This run uses the IHP SG13G2 PDK with a modified .lib file. The gates' delay, capacitance and power values were changed, so the results differ from those of the original IHP SG13G2. The other PDK files (.lef, .gds, wire RC) are unchanged.

$ cat config.mk
export PLATFORM = ihp-sg13g2
export DESIGN_NAME = goto_repetition_detector_flat
export DESIGN_NICKNAME = d
export VERILOG_FILES = /design/src/rtl/goto_repetition_detector_if.sv /design/src/rtl/goto_repetition_detector.sv /design/src/flat_wrapper.sv
export SDC_FILE = /design/constraint.sdc
export NUM_CORES = 1
export LEC_CHECK = 0
export BUFFER_PORTS_ARGS = -buffer_cell sg13g2_buf_2
export CAP_MARGIN = 20
export CORE_UTILIZATION = 49
export DETAILED_ROUTE_END_ITERATION = 12
export LIB_FILES = /design/modified/sg13g2_stdcell_typ_1p20V_25C.lib
export MAX_ROUTING_LAYER = Metal4
export PLACE_DENSITY = 0.86
export SLEW_MARGIN = 20
export SYNTH_ARGS = -nofsm -noshare
export SYNTH_HDL_FRONTEND = slang
export SYNTH_SLANG_ARGS = --single-unit
export TNS_END_PERCENT = 50
$ cat constraint.sdc
create_clock -name clk -period 0.8 [get_ports clk]
set_input_delay 0 -clock clk [delete_from_list [all_inputs] [get_ports clk]]
set_output_delay 0 -clock clk [all_outputs]
set_load 0.05 [all_outputs]
$ cat src/rtl/goto_repetition_detector_if.sv
// goto_repetition_detector_if: a/b event inputs and match/status outputs of the goto-repetition monitor
interface goto_repetition_detector_if #(
  parameter int N_HITS = 2,
  parameter int STAT_W = 16
);
  logic a;
  logic b;
  logic busy;
  logic [$clog2(N_HITS+1)-1:0] hits;
  logic match;
  logic [STAT_W-1:0] match_count;
  logic timeout;
  modport master(output a, b, input busy, hits, match, match_count, timeout);
  modport slave(input a, b, output busy, hits, match, match_count, timeout);
endinterface

$ cat src/rtl/goto_repetition_detector.sv
// goto_repetition_detector: detects "a ##1 b [->N_HITS]" with a registered match pulse; optional gap timeout via GOTO_TIMEOUT_EN
module goto_repetition_detector #(
  parameter int N_HITS = 2,
  parameter int MAX_GAP = 8,
  parameter int STAT_W = 16
) (
  input logic clk,
  input logic rst,
  goto_repetition_detector_if.slave bus
);
  localparam int HW = $clog2(N_HITS+1);
  localparam logic [HW-1:0] LAST = HW'(N_HITS-1);
  if (N_HITS < 1) begin : g_bad_hits
    $error("N_HITS must be >= 1");
  end
  if (MAX_GAP < 1) begin : g_bad_gap
    $error("MAX_GAP must be >= 1");
  end
  typedef enum logic {IDLE, ARMED} state_t;
  state_t state, state_n;
  logic [HW-1:0] hits, hits_n;
  logic match, match_n;
  logic [STAT_W-1:0] match_count;
`ifdef GOTO_TIMEOUT_EN
  localparam int GW = $clog2(MAX_GAP+1);
  localparam logic [GW-1:0] GAP_LAST = GW'(MAX_GAP-1);
  logic [GW-1:0] gap, gap_n;
  logic timeout, timeout_n;
`endif
  always_comb begin
    state_n = state;
    hits_n = hits;
    match_n = 1'b0;
`ifdef GOTO_TIMEOUT_EN
    gap_n = gap;
    timeout_n = 1'b0;
`endif
    if (state == IDLE) begin
      if (bus.a) begin
        state_n = ARMED;
        hits_n = '0;
`ifdef GOTO_TIMEOUT_EN
        gap_n = '0;
`endif
      end
    end else if (bus.b) begin
`ifdef GOTO_TIMEOUT_EN
      gap_n = '0;
`endif
      if (hits == LAST) begin
        state_n = IDLE;
        hits_n = '0;
        match_n = 1'b1;
      end else begin
        hits_n = hits + 1'b1;
      end
    end
`ifdef GOTO_TIMEOUT_EN
    else if (gap == GAP_LAST) begin
      state_n = IDLE;
      hits_n = '0;
      timeout_n = 1'b1;
    end else begin
      gap_n = gap + 1'b1;
    end
`endif
  end
  always_ff @(posedge clk) begin
    if (rst) begin
      state <= IDLE;
      hits <= '0;
      match <= 1'b0;
      match_count <= '0;
    end else begin
      state <= state_n;
      hits <= hits_n;
      match <= match_n;
      if (match_n && !(&match_count)) match_count <= match_count + 1'b1;
    end
  end
`ifdef GOTO_TIMEOUT_EN
  always_ff @(posedge clk) begin
    if (rst) begin
      gap <= '0;
      timeout <= 1'b0;
    end else begin
      gap <= gap_n;
      timeout <= timeout_n;
    end
  end
  assign bus.timeout = timeout;
`else
  assign bus.timeout = 1'b0;
`endif
  assign bus.busy = (state == ARMED);
  assign bus.hits = hits;
  assign bus.match = match;
  assign bus.match_count = match_count;
endmodule

$ cat src/flat_wrapper.sv
// flat-port wrapper written by rule: the top's interface ports become plain ports
module goto_repetition_detector_flat 
#(
  parameter int N_HITS = 2,
  parameter int MAX_GAP = 8,
  parameter int STAT_W = 16
)
  (clk, rst, bus_a, bus_b, bus_busy, bus_hits, bus_match, bus_match_count, bus_timeout);
  goto_repetition_detector_if #(.N_HITS(N_HITS), .STAT_W(STAT_W)) bus_i ();
  input logic clk;
  input logic rst;
  input wire logic [$bits(bus_i.a)-1:0] bus_a;
  input wire logic [$bits(bus_i.b)-1:0] bus_b;
  output wire logic [$bits(bus_i.busy)-1:0] bus_busy;
  output wire logic [$bits(bus_i.hits)-1:0] bus_hits;
  output wire logic [$bits(bus_i.match)-1:0] bus_match;
  output wire logic [$bits(bus_i.match_count)-1:0] bus_match_count;
  output wire logic [$bits(bus_i.timeout)-1:0] bus_timeout;
  assign bus_i.a = bus_a;
  assign bus_i.b = bus_b;
  assign bus_busy = bus_i.busy;
  assign bus_hits = bus_i.hits;
  assign bus_match = bus_i.match;
  assign bus_match_count = bus_i.match_count;
  assign bus_timeout = bus_i.timeout;
  goto_repetition_detector #(.N_HITS(N_HITS), .MAX_GAP(MAX_GAP), .STAT_W(STAT_W)) u_core (.clk(clk), .rst(rst), .bus(bus_i));
endmodule
$ cat ihp-sg13g2_excerpts/config.mk
# Excerpt of ihp-sg13g2/config.mk
# The design's config.mk overrides what is set with ?=.
export DONT_USE_CELLS += \
sg13g2_lgcp_1 \
sg13g2_sighold \
sg13g2_slgcp_1 \
sg13g2_dfrbp_2
export IO_PLACER_V ?= Metal2
export IO_PLACER_H ?= Metal3
export CORE_MARGIN ?= 17.5
export PLACE_DENSITY ?= 0.65
export MIN_ROUTING_LAYER    ?= Metal2
export MAX_ROUTING_LAYER    ?= Metal5
$ cat ihp-sg13g2_excerpts/tech.lef
# Excerpt of ihp-sg13g2/lef/sg13g2_tech.lef
LAYER Metal2
  TYPE ROUTING ;
  DIRECTION VERTICAL ;
  PITCH 0.48 ;
  WIDTH 0.20 ;
END Metal2
LAYER Metal3
  TYPE ROUTING ;
  DIRECTION HORIZONTAL ;
  PITCH 0.42 ;
  WIDTH 0.20 ;
END Metal3
LAYER Metal4
  TYPE ROUTING ;
  DIRECTION VERTICAL ;
  PITCH 0.48 ;
  WIDTH 0.20 ;
END Metal4
LAYER Metal5
  TYPE ROUTING ;
  DIRECTION HORIZONTAL ;
  PITCH 0.42 ;
  WIDTH 0.20 ;
END Metal5
# Excerpt of ihp-sg13g2/lef/sg13g2_stdcell.lef
SITE CoreSite
  CLASS CORE ;
  SIZE 0.48 BY 3.78 ;
END CoreSite
$ cat ihp-sg13g2_excerpts/setRC.tcl
# Excerpt of ihp-sg13g2/setRC.tcl
# Resistance in kohm and capacitance in pF, per um of wire. Final timing uses extracted values instead.
set_layer_rc -layer Metal2 -resistance 2.53519E-03 -capacitance 1.69121E-04
set_layer_rc -layer Metal3 -resistance 1.54329E-03 -capacitance 1.82832E-04
set_layer_rc -layer Metal4 -resistance 6.31424E-04 -capacitance 1.66454E-04
set_layer_rc -layer Metal5 -resistance 6.84051E-04 -capacitance 8.57431E-05
set_wire_rc -signal -resistance 2.07259E-03 -capacitance 1.73072E-04
set_wire_rc -clock -resistance 2.48603E-03 -capacitance 1.44812E-04
$ cat ihp-sg13g2_excerpts/modified/cells.lib
/* modified .lib: these are not the original PDK's values */
/* An excerpt, not the whole library; the values are the modified ones that the flow read. Cells:
   for some kinds of gate, the type with the most instances after synthesis (run 1). It also covers
   part of the worst setup path after synthesis (run 1). Some of that path's arcs have their delay
   table, with only the index points near the path's slews and loads. Of an arc's conditions, only
   those that set its delay on the path are kept. Further tables are examples, with their first few
   index points only. Everything else is left out. */
/* /design/modified/sg13g2_stdcell_typ_1p20V_25C.lib (modified) */
library (sg13g2_stdcell_typ_1p20V_25C) {
  delay_model : table_lookup;
  capacitive_load_unit (1,pf);
  leakage_power_unit : "1pW";
  time_unit : "1ns";
  voltage_unit : "1V";
  nom_voltage : 1.2;
  power_lut_template (POWER_7x7ds1) {
    variable_1 : input_transition_time;
    variable_2 : total_output_net_capacitance;
  }
  lu_table_template (TIMING_DELAY_7x7ds1) {
    variable_1 : input_net_transition;
    variable_2 : total_output_net_capacitance;
  }
  power_lut_template (passive_POWER_7x1ds1) {
    variable_1 : input_transition_time;
  }
  cell (sg13g2_a21oi_1) {
    area : 9.072;
    cell_leakage_power : 177.439;
    pin (Y) {
      direction : "output";
      function : "!((A1*A2)+B1)";
      max_capacitance : 0.3;
      timing () {
        related_pin : "A1";
        timing_sense : negative_unate;
        timing_type : combinational;
        cell_rise (TIMING_DELAY_7x7ds1) {
          index_1 ("0.0186, 0.0966");
          index_2 ("0.001, 0.0234, 0.039");
          values ( \
            "0.0286152, 0.109009, 0.163929", \
            "0.0443152, 0.128809, 0.183988" \
          );
        }
      }
    }
    pin (A1) {
      direction : "input";
      capacitance : 0.00289336;
    }
    pin (A2) {
      direction : "input";
      capacitance : 0.00292751;
    }
    pin (B1) {
      direction : "input";
      capacitance : 0.00276316;
    }
  }
  cell (sg13g2_and4_1) {
    area : 14.5152;
    cell_leakage_power : 220.268;
    pin (X) {
      direction : "output";
      function : "(A*B*C*D)";
      max_capacitance : 0.3;
      timing () {
        related_pin : "D";
        timing_sense : positive_unate;
        timing_type : combinational;
        cell_rise (TIMING_DELAY_7x7ds1) {
          index_1 ("0.0966, 0.174");
          index_2 ("0.001, 0.0234");
          values ( \
            "0.1056, 0.158034", \
            "0.118533, 0.171626" \
          );
        }
      }
    }
    pin (A) {
      direction : "input";
      capacitance : 0.00253565;
    }
    pin (B) {
      direction : "input";
      capacitance : 0.0026705;
    }
    pin (C) {
      direction : "input";
      capacitance : 0.00266557;
    }
    pin (D) {
      direction : "input";
      capacitance : 0.00267409;
    }
  }
  cell (sg13g2_buf_1) {
    area : 7.2576;
    cell_leakage_power : 118.039;
    pin (X) {
      direction : "output";
      function : "A";
      max_capacitance : 0.3;
      timing () {
        related_pin : "A";
        timing_sense : positive_unate;
        timing_type : combinational;
        cell_fall (TIMING_DELAY_7x7ds1) {
          index_1 ("0.0186, 0.0966");
          index_2 ("0.001, 0.0234");
          values ( \
            "0.0490094, 0.100339", \
            "0.0794976, 0.132186" \
          );
        }
      }
    }
    pin (A) {
      direction : "input";
      capacitance : 0.00169754;
    }
  }
  cell (sg13g2_dfrbpq_1) {
    area : 48.9888;
    cell_leakage_power : 617.724;
    pin (Q) {
      direction : "output";
      function : "IQ";
      max_capacitance : 0.3;
      timing () {
        related_pin : "CLK";
        timing_sense : non_unate;
        timing_type : rising_edge;
        cell_rise (TIMING_DELAY_7x7ds1) {
          index_1 ("0.0186, 0.0966, 0.174");
          index_2 ("0.0234, 0.039, 0.0648, 0.108");
          values ( \
            "0.137365, 0.164221, 0.20878, 0.282896", \
            "0.161015, 0.187943, 0.232281, 0.306446", \
            "0.176855, 0.203776, 0.248107, 0.322249" \
          );
        }
      }
    }
    pin (CLK) {
      direction : "input";
      capacitance : 0.00274198;
      internal_power () {
        rise_power (passive_POWER_7x1ds1) {
          index_1 ("0.0186, 0.0966");
          values ( \
            "0.00883744, 0.0085284" \
          );
        }
      }
    }
    pin (D) {
      direction : "input";
      capacitance : 0.00140542;
    }
    pin (RESET_B) {
      direction : "input";
      capacitance : 0.00503579;
    }
    ff (IQ,IQN) {
      clear : "RESET_B'";
      clocked_on : "CLK";
      next_state : "D";
    }
  }
  cell (sg13g2_inv_1) {
    area : 5.4432;
    cell_leakage_power : 55.4428;
    pin (Y) {
      direction : "output";
      function : "!(A)";
      max_capacitance : 0.3;
      timing () {
        related_pin : "A";
        timing_sense : negative_unate;
        timing_type : combinational;
        cell_rise (TIMING_DELAY_7x7ds1) {
          index_1 ("0.0186, 0.0966, 0.174");
          index_2 ("0.001, 0.0234, 0.039");
          values ( \
            "0.0129558, 0.053485, 0.0807263", \
            "0.025095, 0.0802488, 0.108575", \
            "0.0311594, 0.101449, 0.133079" \
          );
        }
      }
    }
    pin (A) {
      direction : "input";
      capacitance : 0.00220794;
    }
  }
  cell (sg13g2_mux2_1) {
    area : 18.144;
    cell_leakage_power : 268.51;
    pin (X) {
      direction : "output";
      function : "(!S*A0)+(S*A1)";
      max_capacitance : 0.3;
      timing () {
        related_pin : "S";
        timing_sense : negative_unate;
        timing_type : combinational;
        when : "(A0 * !A1)";
        cell_fall (TIMING_DELAY_7x7ds1) {
          index_1 ("0.0186, 0.0966");
          index_2 ("0.001, 0.0234, 0.039");
          values ( \
            "0.108113, 0.159654, 0.187833", \
            "0.134154, 0.185638, 0.213912" \
          );
        }
      }
      internal_power () {
        related_pin : "S";
        rise_power (POWER_7x7ds1) {
          index_1 ("0.0186, 0.0966, 0.174");
          index_2 ("0.001, 0.0234, 0.039");
          values ( \
            "0.0103475, 0.0107814, 0.0108128", \
            "0.0102434, 0.0106553, 0.0107218", \
            "0.0102078, 0.010539, 0.0106092" \
          );
        }
      }
    }
    pin (A0) {
      direction : "input";
      capacitance : 0.00222444;
    }
    pin (A1) {
      direction : "input";
      capacitance : 0.00230769;
    }
    pin (S) {
      direction : "input";
      capacitance : 0.00404025;
    }
  }
  cell (sg13g2_nand3_1) {
    area : 9.072;
    cell_leakage_power : 87.1848;
    pin (Y) {
      direction : "output";
      function : "!(A*B*C)";
      max_capacitance : 0.3;
      timing () {
        related_pin : "C";
        timing_sense : negative_unate;
        timing_type : combinational;
        cell_fall (TIMING_DELAY_7x7ds1) {
          index_1 ("0.0186, 0.0966");
          index_2 ("0.001, 0.0234");
          values ( \
            "0.0457209, 0.15401", \
            "0.0663143, 0.17901" \
          );
        }
      }
    }
    pin (A) {
      direction : "input";
      capacitance : 0.00215983;
    }
    pin (B) {
      direction : "input";
      capacitance : 0.00225712;
    }
    pin (C) {
      direction : "input";
      capacitance : 0.00223438;
    }
  }
  cell (sg13g2_nor2_1) {
    area : 7.2576;
    cell_leakage_power : 68.8265;
    pin (Y) {
      direction : "output";
      function : "!(A+B)";
      max_capacitance : 0.3;
      internal_power () {
        related_pin : "B";
        rise_power (POWER_7x7ds1) {
          index_1 ("0.0186, 0.0966");
          index_2 ("0.001, 0.0234");
          values ( \
            "0.00311319, 0.00369548", \
            "0.00299693, 0.00334247" \
          );
        }
      }
    }
    pin (A) {
      direction : "input";
      capacitance : 0.00316231;
    }
    pin (B) {
      direction : "input";
      capacitance : 0.00303582;
    }
  }
  cell (sg13g2_nor3_1) {
    area : 9.072;
    pin (Y) {
      direction : "output";
      function : "!(A+B+C)";
      max_capacitance : 0.3;
      timing () {
        related_pin : "A";
        timing_sense : negative_unate;
        timing_type : combinational;
        cell_rise (TIMING_DELAY_7x7ds1) {
          index_1 ("0.0186, 0.0966");
          index_2 ("0.001, 0.0234, 0.039");
          values ( \
            "0.050666, 0.181897, 0.272014", \
            "0.0675444, 0.199969, 0.290368" \
          );
        }
      }
    }
    pin (A) {
      direction : "input";
      capacitance : 0.00313142;
    }
    pin (B) {
      direction : "input";
      capacitance : 0.00314315;
    }
    pin (C) {
      direction : "input";
      capacitance : 0.00301471;
    }
  }
  cell (sg13g2_o21ai_1) {
    area : 9.072;
    cell_leakage_power : 116.509;
    pin (Y) {
      direction : "output";
      function : "!((A1+A2)*B1)";
      max_capacitance : 0.3;
      timing () {
        related_pin : "A1";
        timing_sense : negative_unate;
        timing_type : combinational;
        cell_rise (TIMING_DELAY_7x7ds1) {
          index_1 ("0.0186, 0.0966, 0.174");
          index_2 ("0.001, 0.0234, 0.039");
          values ( \
            "0.0528048, 0.176665, 0.261477", \
            "0.0753252, 0.202265, 0.287301", \
            "0.0899684, 0.224174, 0.309521" \
          );
        }
      }
    }
    pin (A1) {
      direction : "input";
      capacitance : 0.00323669;
    }
    pin (A2) {
      direction : "input";
      capacitance : 0.00320698;
    }
    pin (B1) {
      direction : "input";
      capacitance : 0.00308124;
    }
  }
  cell (sg13g2_tiehi) {
    area : 7.2576;
    cell_leakage_power : 45.8722;
    pin (L_HI) {
      direction : "output";
      function : "1";
    }
  }
}
Results with the modified .lib:
## Word level (Yosys, flattened, before mapping)

Cells that the tools add are included.

| cells by class | value |
|---|---|
| equality and inequality tests | 2 |
| reduce and logical (&&, ||, !) cells | 5 |
| muxes and demuxes | 11 |
| add/subtract/negate cells | 2 |

Operators by type and width:

| cell | number |
|---|---|
| 16-bit by 1-bit adder with 16-bit output (second input constant) | 1 |
| 16-bit AND reduction | 1 |
| 2-bit 2-to-1 mux | 4 |
| 1-bit 2-to-1 mux | 7 |
| 2-bit by 1-bit adder with 2-bit output (second input constant) | 1 |
| 2-bit by 1-bit equality test with 1-bit output (second input constant) | 1 |
| 2-bit != test (second input constant) | 1 |
| 2-bit AND reduction | 1 |
| 2-bit nonzero test | 1 |
| 1-bit logical AND | 1 |
| 1-bit zero test | 1 |

| storage, ports and cells | value |
|---|---|
| register bits | 20 |
| output and inout port bits | 21 |
| input bits | 4 |

## Depth between registers and ports, before layout

Gate-level depths: netlist (run 1).

| logic depth | value |
|---|---|
| depth after elaboration | 5 |
| gate-level depth with buffers | 5 |

## Worst setup path after synthesis (run 1)

Ideal clock, no wire load.

| timing path | value |
|---|---|
| path kind | reg2reg |
| start | reg u_core.match_count[0] (netlist: u_core.bus.match_count[0]) |
| end | reg u_core.match_count[11] (netlist: u_core.bus.match_count[11]) |
| path slack | 0.026 ns |
| required time | 0.726 ns |
| clock period less this slack | 0.774 ns |
| arrival | 0.700 ns |
| cell stages (with the launch flop) | 6 |
| path through | dfrbpq_1 and4_1 nand3_1 buf_1 nor3_1 mux2_1 |

| on the way | value |
|---|---|
| word-level cells in the longest chain between the ends | 3 |
| elaborated cells between the ends (all ways) | 4 |
| those cells by class | add/sub: 1; reduce/logical: 3 |

RTL lines:

| element | RTL line | source |
|---|---|---|
| start, declared | goto_repetition_detector.sv:23 | `logic [STAT_W-1:0] match_count;` |
| start signal, assigned | goto_repetition_detector.sv:78 | `if (match_n && !(&match_count)) match_count <= match_count + 1'b1;` |
| branches (longest 3 deep; another with 16-bit by 1-bit adder with 16-bit output) | -- |  |

Several ways; the timed one is not identified.
A chain may end at the register's enable or synchronous reset.

## Worst setup path after layout (run 1)

| timing path | value |
|---|---|
| start | in bus_a |
| end | reg u_core.hits[0] (netlist: u_core.bus.hits[0]) |

| on the way | value |
|---|---|
| word-level cells in the longest chain between the ends | 2 |

RTL lines:

| element | RTL line | source |
|---|---|---|
| start, declared | flat_wrapper.sv:12 | `input wire logic [$bits(bus_i.a)-1:0] bus_a;` |
| 2-bit nonzero test (no source line) | -- |  |
| 2-bit AND reduction (no source line) | -- |  |
| end signal, assigned | goto_repetition_detector.sv:76 | `hits <= hits_n;` |
| end, declared | goto_repetition_detector.sv:21 | `logic [HW-1:0] hits, hits_n;` |

Every way passes these cells.

## Cells and area after synthesis (run 1), for the excerpt's cell types

Cells by type:

| cell type | number | area (sq um) |
|---|---|---|
| dfrbpq_1 | 20 | 979.8 |
| nor2_1 | 14 | 101.6 |
| nor3_1 | 11 | 99.8 |
| a21oi_1 | 10 | 90.7 |
| mux2_1 | 9 | 163.3 |
| nand3_1 | 7 | 63.5 |
| buf_1 | 6 | 43.5 |
| inv_1 | 6 | 32.7 |
| o21ai_1 | 4 | 36.3 |
| and4_1 | 3 | 43.5 |
| tiehi | 1 | 7.3 |
| types not in the excerpt (13) | 39 | 393.7 |
| all cells | 130 | 2055.7 |

## Cell delays on the worst setup path before layout (run 1)

Ideal clock, no wire load.

| launch | value |
|---|---|
| path kind | reg2reg |
| launch clock arrival | 0.0000 ns |

Arc by arc:

| cell type | arc | transitions | input slew (ns) | load capacitance (pF) | arc delay (ns) | output arrival (ns) |
|---|---|---|---|---|---|---|
| dfrbpq_1 | CLK -> Q | rise -> rise | 0.0000 | 0.0620 | 0.1983 | 0.1983 |
| and4_1 | D -> X | rise -> rise | 0.1598 | 0.0074 | 0.1312 | 0.3295 |
| nand3_1 | C -> Y | rise -> fall | 0.0366 | 0.0017 | 0.0538 | 0.3833 |
| buf_1 | A -> X | fall -> fall | 0.0363 | 0.0154 | 0.0891 | 0.4724 |
| nor3_1 | A -> Y | fall -> rise | 0.0527 | 0.0072 | 0.0946 | 0.5670 |
| mux2_1 | S -> X | rise -> fall | 0.0897 | 0.0014 | 0.1328 | 0.6997 |

| end of the path | value |
|---|---|
| arrival | 0.6997 ns |
| required time | 0.7261 ns |
| path slack | 0.0263 ns |

Results with the modified .lib:
==> out/summary.txt, run 1 <==
Area contributors post-synth: dfrbpq_1 48%, mux2_1 7.9%, nor2b_1 5.3%
Synth Flop Type: dfrbpq_1
Sequential fraction of the synthesis area: 0.477
Register bit total from synthesis: 20
Clk root buf: buf_2
Clock sinks: 20
DR pass1 iterations: 4
Ports: 25
Largest net degree at the start of global routing: 9
Filler cell count: 224
CTS tree: done
DIE WIDTH: 99.8 um
Synth unique cells: 24
Fin crit share: 0.984
Synth top area share: 0.477
Status: complete, no violations
Tapcell count: 0
Mapped Avg Cell Area: 15.8 um2
Post-Route Skew: 0.00182 ns
Antenna diodes: 0
Max Buffers Root-to-Sink: 2
Area post-placement: 0.00242 mm2
Via density: 5.70
Remaining DRCs: 0
Final net count: 188
Worst Setup End Kind: flop
Post-Layout Inst Area: 0.00251 mm2
Max Cap Viol: 0
Area delta synth->final: 22.3%
Most frequent cell after synthesis: dfrbpq_1
Slew headroom: 0.931
Synth Warn #: 1
Final ANT Viol Nets: 0
First DRT Iteration DRCs: 71
Worst EP required: 0.89 ns
Max H-tree Level: 2
Unrepaired setup endpoints after global routing: no
Clock Latency Late Sink: 0.17 ns
First-pass GRT wire length: 5970 um
Max-fanout violation count: 0
Yosys top cell by area: dfrbpq_1
Critical Path Source Type: primary input
Mapped Cells: 130
Vias in the first global route: 1040
Worst vdd ir: 3440 uV
WS Path Type: in -> reg
Grt ovf: 0
Top post-synthesis cells by count: 20 x dfrbpq_1, 14 x nor2_1, 12 x nor2b_1
Total negative slack: 0 ns
Max frequency: 1.27 GHz
Area of the mapped netlist: 0.00206 mm2
Worst-path clk slew: 0.05 ns
HP Class: in -> reg
WL/cell: 20.5 um
Initial core utilization: 0.528
WP data arrival: 0.88 ns
Slew Limit Fails: 0
Final setup viols: 0
Core area: 0.00389 mm2
Total Wirelength: 3730 um
Die Height: 99.8 um
Pwr Density: 593 mW/mm2
FF/Latch Area: 980 um2
Crit Path Max Fanout: 3
Final GP Congestion: 0.626
Row count: 16
Minimum clock period: 0.787 ns
GRT Total Usage: 0.0787
Via count: 1037
Buffers on Ports: 23
Initial antenna violation count: 0
Leak Pwr: 81.6 nW
Area of the multi-input gates: 989 um2
CTS Buf Count: 5
Post-DP HPWL: 2980 um
Die Area: 0.00995 mm2
Measured slew at the worst slew-check pin: 0.173 ns
Share of cells above drive strength 1: 0.176
Final hold vios: 0
Tot Pwr: 1.49 mW
## area by class of cell
cell class                      count  area share
Multi-Input combinational cell     96       0.393
Sequential cell                    20       0.390
Timing Repair Buffer               34       0.126
Tie cell                           21      0.0606
Clock buffer                        5      0.0180
Inverter                            6      0.0130
## cells by family (layout without fill, tap and decap cells)
family | Yosys count | count (layout) | share of synthesized area
simple gates | 72 | 72 | 0.331
other cells | 2 | 21 | 0.00706
mux | 9 | 9 | 0.0794
buf+inv | 12 | 45 | 0.0371
compound gates | 15 | 15 | 0.0688
flops | 20 | 20 | 0.477
## routing by layer
layer / vias to the layer above / part of all wire / track usage / wire [um]
Metal5: - / 0 / - / 0
Metal4: 0 / 0.021 / 0.00351 / 79
Metal3: 11 / 0.40 / 0.0761 / 1490
Metal2: 468 / 0.58 / 0.157 / 2160
Metal1: 558 / - / - / -
## flip-flops by register name, indices dropped and copies added (netlist names)
register and count:
u_core.bus.busy 1, u_core.bus.match_count 16, u_core.bus.match 1, u_core.bus.hits 2
## where the power goes
part           switching (mW)  internal (mW)  total, mW
Combinational          0.0564         0.0320     0.0885
Clock                   0.195          0.119      0.315
Sequential            0.00566           1.08       1.09
Total                   0.257           1.23       1.49
## what timing repair did
item                                    CTS  global route
endpoints found under the setup margin    0             1
setup buffers                             0             0
resized for setup                         0             1
hold buffers                              3             0
hold endpoints to repair                  3             0
## layout by cell type, fill, tap and decap left out, drive strengths merged, types with 7 or more instances in the layout
cell	n
nand2	7
mux2	9
a21oi	10
nor2b	12
nand3	7
tiehi	20
nor3	12
dfrbpq	20
nor2	14
buf	36
## final timing paths
check                                                  end  slack, ns                      start  depth (start not counted)
worst max-delay path                    u_core.bus.hits[0]       0.01                      bus_a                          6
worst min-delay path                    u_core.bus.hits[1]       0.04                      bus_b                          4
worst max register to register  u_core.bus.match_count[11]       0.02  u_core.bus.match_count[0]                          4
worst min register to register          u_core.bus.hits[1]       0.18         u_core.bus.hits[1]                          2
## per-stage QoR
stage / instances / util / hold slack, ns / worst slack [ns]
after floorplan: 149 / - / 0.0761 / 0.0263
after global placement: 174 / 0.621 / 0.140 / 0.0993
after detailed placement: 174 / 0.621 / 0.143 / 0.0570
after CTS: 182 / 0.646 / 0.0373 / 0.00629
after global routing: 182 / 0.646 / 0.0432 / 0.00397
final: 182 / 0.646 / 0.0437 / 0.0128
## worst max-delay path, stage by stage
cell and delay, ns:
dlygate4sd3_1 0.33, buf_2 0.07, nor2_2 0.04, o21ai_1 0.05, a21oi_1 0.04, dlygate4sd3_1 0.34
Power figures use the tool's default switching activity.
==> run 2: changes to the inputs <==
SETUP_SLACK_MARGIN = 0.05   (was not set)
Results with the modified .lib:
==> out/summary.txt, run 2 (same netlist as run 1, synthesis figures left out) <==
Status: complete, no violations
Clock sinks: 20 (unchanged)
Gate power share: 0.057 (-0.002)
Pwr Density: 595 mW/mm2 (+0.29%)
WS Path Type: reg -> reg
DR pass1 iterations: 4 (unchanged)
Largest net degree at the start of global routing: 9 (unchanged)
Max Buffers Root-to-Sink: 2 (unchanged)
Worst-path clk slew: 0.06 ns (about the same)
WP data arrival: 0.85 ns (-0.03 ns)
Buffers on Ports: 23 (unchanged)
Slew headroom: 0.934 (+0.00299)
Layout Cells excl Fill: 189 (+3.8%)
Core area: 0.00389 mm2 (unchanged)
Minimum clock period: 0.738 ns (-0.0497 ns)
Slew Limit Fails: 0 (unchanged)
FF-to-FF path depth: 4 (unchanged)
Metal2 Wirelength: 2330 um (+7.7%)
Placed Cells: 173 (-0.57%)
Leak Pwr: 84.1 nW (+3.0%)
Crit Path Max Fanout: 7 (+4)
Internal power: 1.27 mW (+3.2%)
Reg-to-Reg Start: u_core.bus.busy
Antenna diodes: 0 (unchanged)
Final hold vios: 0 (unchanged)
Clk pwr share: 0.238 (+0.027)
Final GP Congestion: 0.633 (+0.97%)
WL/cell: 21.5 um (+5.1%)
Initial core utilization: 0.528 (unchanged)
FF/Latch Area: 0.00100 mm2 (+2.4%)
Commonest non-fill, non-tap cell in the layout: buf_2
Vias in the first global route: 1093 (+5.1%)
Clk root buf: buf_2
Initial antenna violation count: 0 (unchanged)
DIE WIDTH: 99.8 um (unchanged)
Ports: 25 (unchanged)
CTS Buf Count: 5 (unchanged)
Top flop regs: u_core.bus.match_count (16), u_core.bus.hits (2)
First-pass GRT wire length: 6670 um (+12%)
Reg-to-reg endpoint: u_core.bus.match_count[7]
WL Metal4: 154 um (+95%)
Max frequency: 1.36 GHz (+6.7%)
Largest register by flop count: u_core.bus.match_count
GRT Total Usage: 0.0865 (+0.00784)
Final ANT Viol Nets: 0 (unchanged)
Sw frac: 0.176 (+0.00367)
Area delta synth->final: 26.5%
Total length of routed Metal3 wires: 1590 um (+6.6%)
Worst vdd ir: 4580 uV (+33%)
DP Worst Slack: 0.0573 ns (+0.000311 ns)
Share of power burned in registers: 0.705 (-0.025)
Worst EP required: 0.91 ns (+0.02 ns)
Via count: 1089 (+5.0%)
NetSw: 0.273 mW (+5.9%)
Post-DP HPWL: 3090 um (+3.9%)
Final net count: 192 (+2.1%)
HP Class: in -> reg
Final core occ: 0.668 (+0.0219)
Most frequent cells in the layout: 29 x buf_2, 20 x tiehi, 15 x buf_1
Clock Latency Late Sink: 0.17 ns (about the same)
Tapcell count: 0 (unchanged)
Unrepaired setup endpoints after global routing: yes
Area of the multi-input gates: 0.00101 mm2 (+1.8%)
Max Cap Viol: 0 (unchanged)
Fin crit share: 0.922 (-0.0621)
Measured slew at the worst slew-check pin: 0.165 ns (-0.00751 ns)
Critical Path Source Type: flop
Filler cell count: 183 (-18%)
CTS tree: done
Via density: 5.76 (+1.1%)
Die Area: 0.00995 mm2 (unchanged)
Final setup viols: 0 (unchanged)
Tot Pwr: 1.55 mW (+3.7%)
Top Layer Used: Metal4
Grt ovf: 0 (unchanged)
Worst Setup SP: u_core.bus.busy
Worst Setup End Kind: flop
Remaining DRCs: 0 (unchanged)
Total negative slack: 0 ns (unchanged)
Max H-tree Level: 2 (unchanged)
Max-fanout violation count: 0 (unchanged)
First DRT Iteration DRCs: 141 (+99%)
Die Height: 99.8 um (unchanged)
Crit path to: u_core.bus.match_count[7]
Total Wirelength: 4070 um (+9.1%)
R2r setup slk: 0.06 ns (+0.04 ns)
Final setup margin: 0.0625 ns (+0.0497 ns)
Share of cells above drive strength 1: 0.254 (+0.0781)
Row count: 16 (unchanged)
Post-Route Skew: 0.00695 ns (+0.00513 ns)
Max reg flops: 16 (unchanged)
-- run 2: worst min path at each step --
stage | from | endpoint | depth (start not counted)
finish | bus_b | u_core.bus.hits[0] | 4
global placement | bus_a | u_core.bus.hits[1] | 4
floorplan | bus_b | u_core.bus.hits[0] | 2
detailed placement | bus_a | u_core.bus.hits[1] | 4
CTS | bus_b | u_core.bus.hits[0] | 4
global route | bus_b | u_core.bus.hits[0] | 4
-- run 2: repair_timing --
item | 4_1_cts | 5_1_grt
hold buffers | 2 | 0
endpoints found under the hold margin | 2 | 0
gates cloned | 0 | 0
endpoints found under the setup margin | 1 | 9
setup buffers | 1 | 5
pin swaps | 0 | 1
gates resized for setup | 1 | 6
-- run 2: worst max-delay path: stages (launching register included) --
cell      delay, ns
dfrbpq_2       0.14
nor2b_1        0.11
nand2_2        0.11
nor4_1         0.17
mux2_1         0.15
-- run 2: area by class of cell --
type                       count  share of cell area
sequential                    20               0.386
clock buffer                   8              0.0258
tie                           21              0.0586
multi-input combinational     96               0.387
timing repair buffer          38               0.130
inverter                       6              0.0126
-- run 2: routing by layer --
layer | GRT usage | up-vias
Metal1 | - | 567
Metal2 | 0.172 | 488
Metal5 | - | -
Metal4 | 0.00200 | 0
Metal3 | 0.0859 | 34
-- run 2: power groups by stage --
stage	Sequential [mW]	Clock, mW	Combinational (mW)
after detailed placement	1.11	0	0.0783
final	1.09	0.367	0.0883
after global routing	1.09	0.437	0.0975
after CTS	1.09	0.390	0.0839
after floorplan	1.12	0	0.0472
after global placement	1.11	0	0.0764
-- run 2: stage by stage --
| stage | hold slack [ns] | cell area [um2] |
|---|---|---|
| after floorplan | 0.0761 | 2210 |
| after global placement | 0.145 | 2430 |
| after detailed placement | 0.150 | 2430 |
| after CTS | 0.0122 | 2530 |
| after global routing | 0.00480 | 2600 |
| final | 0.0202 | 2600 |
==> run 3: changes to the inputs <==
ABC_AREA = 1   (was not set)
CORE_UTILIZATION = 48   (was 49)
CTS_CLUSTER_DIAMETER = 50   (was not set)
Results with the modified .lib:
==> out/summary.txt, run 3 <==
Status: finished with violations
Failing checks: negative hold slack, negative setup slack
HP Class: in -> reg
Share of cells above drive strength 1: 0.217 (-0.0372)
CTS tree: done
Register bit total from synthesis: 20 (unchanged)
Post-CTS Hold Fix Bufs: 2 (unchanged)
Layout Cells excl Fill: 203 (+7.4%)
Share of power burned in registers: 0.722 (+0.017)
Buffers on Ports: 23 (unchanged)
Worst EP required: 0.90 ns (about the same)
Grt ovf: 0 (unchanged)
Pwr Density: 592 mW/mm2 (-0.46%)
Most frequent cells in the layout: 28 x buf_2, 27 x nand2_1, 25 x buf_1
First-pass GRT wire length: 6150 um (-7.9%)
Clock sinks: 20 (unchanged)
Crit-path slowest cell: dfrbpq_2
Yosys top cell by area: dfrbpq_1
Clock Latency Late Sink: 0.17 ns (about the same)
GRT Total Usage: 0.0844 (-0.00214)
Clk root buf: buf_2
Sw frac: 0.169 (-0.00755)
Leak Pwr: 76.8 nW (-8.7%)
Internal power: 1.25 mW (-1.9%)
Largest net degree at the start of global routing: 9 (unchanged)
Slew Limit Fails: 0 (unchanged)
Synth top area share: 0.512 (+0.0357)
Commonest non-fill, non-tap cell in the layout: buf_2
Total Wirelength: 3680 um (-9.6%)
Die Area: 0.00963 mm2 (-3.3%)
Area delta synth->final: 32.8%
DP Worst Slack: -0.153 ns (-0.211 ns)
Sequential fraction of the synthesis area: 0.512 (+0.0357)
DR pass1 iterations: 4 (unchanged)
Area of the multi-input gates: 806 um2 (-20%)
Post-Route Skew: 0.00517 ns (-0.00178 ns)
Worst vdd ir: 6760 uV (+48%)
Post-DP HPWL: 2900 um (-6.2%)
Synth unique cells: 19 (-21%)
Largest stage delay, worst path: 0.12 ns (-0.05 ns)
NetSw: 0.254 mW (-6.9%)
Max-fanout violation count: 0 (unchanged)
Top post-synthesis cells by count: 31 x nand2_1, 20 x dfrbpq_1, 19 x inv_1
WS Path Type: reg -> reg
Total negative slack: -2.15 ns (-2.15 ns)
Final net count: 207 (+7.8%)
Fin crit share: 1.21 (+0.284)
CTS Buf Count: 5 (unchanged)
Initial core utilization: 0.507 (-0.0217)
Max frequency: 1.04 GHz (-24%)
Via count: 1019 (-6.4%)
Area of the mapped netlist: 0.00191 mm2 (-7.0%)
Mapped Cells: 132 (+1.5%)
Slew headroom: 0.945 (+0.0113)
Final setup margin: -0.165 ns (-0.227 ns)
Clk pwr share: 0.231 (-0.007)
Most frequent cell after synthesis: nand2_1
Ports: 25 (unchanged)
Max H-tree Level: 2 (unchanged)
Tot Pwr: 1.50 mW (-2.8%)
Max Buffers Root-to-Sink: 2 (unchanged)
Initial antenna violation count: 0 (unchanged)
Antenna diodes: 0 (unchanged)
Mapped Avg Cell Area: 14.5 um2 (-8.4%)
Worst Setup End Kind: flop
Final setup viols: 16 (+16)
Crit Path Max Fanout: 7 (unchanged)
Largest register by flop count: u_core.bus.match_count
Final ANT Viol Nets: 0 (unchanged)
Unrepaired setup endpoints after global routing: yes
WP data arrival: 1.07 ns (+0.22 ns)
Critical Path Source Type: flop
Tapcell count: 0 (unchanged)
WL/cell: 18.1 um (-16%)
Via density: 5.02 (-13%)
Area contributors post-synth: dfrbpq_1 51%, nand2_1 12%, a21oi_1 8.5%
Row count: 16 (unchanged)
Placed Cells: 189 (+9.2%)
Top flop regs: u_core.bus.match_count (16), u_core.bus.hits (2)
Max Cap Viol: 0 (unchanged)
Remaining DRCs: 0 (unchanged)
Filler cell count: 214 (+17%)
Synth Warn #: 1 (unchanged)
Vias in the first global route: 1013 (-7.3%)
Synth Flop Type: dfrbpq_1
Gate power share: 0.047 (-0.010)
Worst-path clk slew: 0.05 ns (about the same)
Ordered list of cells on the worst path: nand2_2 > nor3_2 > nand4_1 > nor3_2 > nand3_1 > nor3_2 > nand3_1 > buf_8 > buf_1 > nand2_2 > nand2_2 > a21oi_1
DIE WIDTH: 98.1 um (-1.7%)
Die Height: 98.1 um (-1.7%)
FF/Latch Area: 987 um2 (-1.6%)
Max reg flops: 16 (unchanged)
Final core occ: 0.673 (+0.00470)
Minimum clock period: 0.965 ns (+0.227 ns)
Core area: 0.00377 mm2 (-3.0%)
Final GP Congestion: 0.624 (-1.4%)
Hold slack: -0.0314 ns (-0.0516 ns)
Measured slew at the worst slew-check pin: 0.137 ns (-0.0284 ns)
Final hold vios: 5 (+5)
First DRT Iteration DRCs: 78 (-45%)
-- run 3: cell count changes after synthesis, moves of 5 or more --
cell     previous run  this run
a21oi_1            10        18
inv_1               6        19
mux2_1              9         0
nand2_1             6        31
nor2_1             14         9
nor2b_1            12         2
-- run 3: metrics by stage --
step           hold WS [ns]  area, um2
2_1_floorplan        0.0711       2060
3_3_place_gp          0.136       2370
3_5_place_dp          0.144       2370
4_1_cts             -0.0350       2500
5_1_grt             -0.0433       2540
6_report            -0.0314       2540
-- run 3: power groups by stage --
stage          logic, mW  registers [mW]  clock network (mW)
2_1_floorplan     0.0348            1.11                   0
3_3_place_gp      0.0587            1.10                   0
3_5_place_dp      0.0608            1.10                   0
4_1_cts           0.0666            1.08               0.360
6_report          0.0708            1.09               0.348
5_1_grt           0.0784            1.08               0.394
-- run 3: final timing paths --
kind,from,end,slack (ns),depth (start not counted)
hold reg to reg,u_core.bus.hits[1],u_core.bus.hits[1],0.18,1
setup / recovery,u_core.bus.match_count[0],u_core.bus.match_count[6],-0.16,12
setup reg to reg,u_core.bus.match_count[0],u_core.bus.match_count[6],-0.16,12
hold / removal,rst,u_core.bus.match_count[2],-0.03,2
-- run 3: per-layer routing --
layer / GRT usage / wire length, um
Metal2: 0.178 / 2180
Metal3: 0.0778 / 1410
Metal4: 0 / 92
Metal5: - / 0
-- run 3: worst max-delay path: cells and delay by family (launching register included) --
family | cells | cell delay (ns)
AO/OA/AOI/OAI | 1 | 0.03
flip-flops | 1 | 0.12
buffers and inverters | 2 | 0.15
AND/OR/NAND/NOR | 9 | 0.59
-- run 3: cell type report --
| type | count | area share |
|---|---|---|
| clock buffer | 7 | 0.0236 |
| inverter | 19 | 0.0407 |
| multi-input combinational | 87 | 0.317 |
| sequential | 20 | 0.389 |
| tie | 21 | 0.0600 |
| timing repair buffer | 49 | 0.170 |
-- run 3: cell families after synthesis --
kind of cell           synth area share
AND/OR/NAND/NOR                   0.267
buffers and inverters            0.0731
AO/OA/AOI/OAI                    0.0949
flip-flops                        0.512
XOR/XNOR                         0.0455
other                           0.00759
-- run 3: what timing repair did --
action,CTS,global route
hold endpoints to repair,8,5
gates resized for setup,2,5
setup buffers,4,1
setup endpoints to repair,16,16
pin swaps,1,0
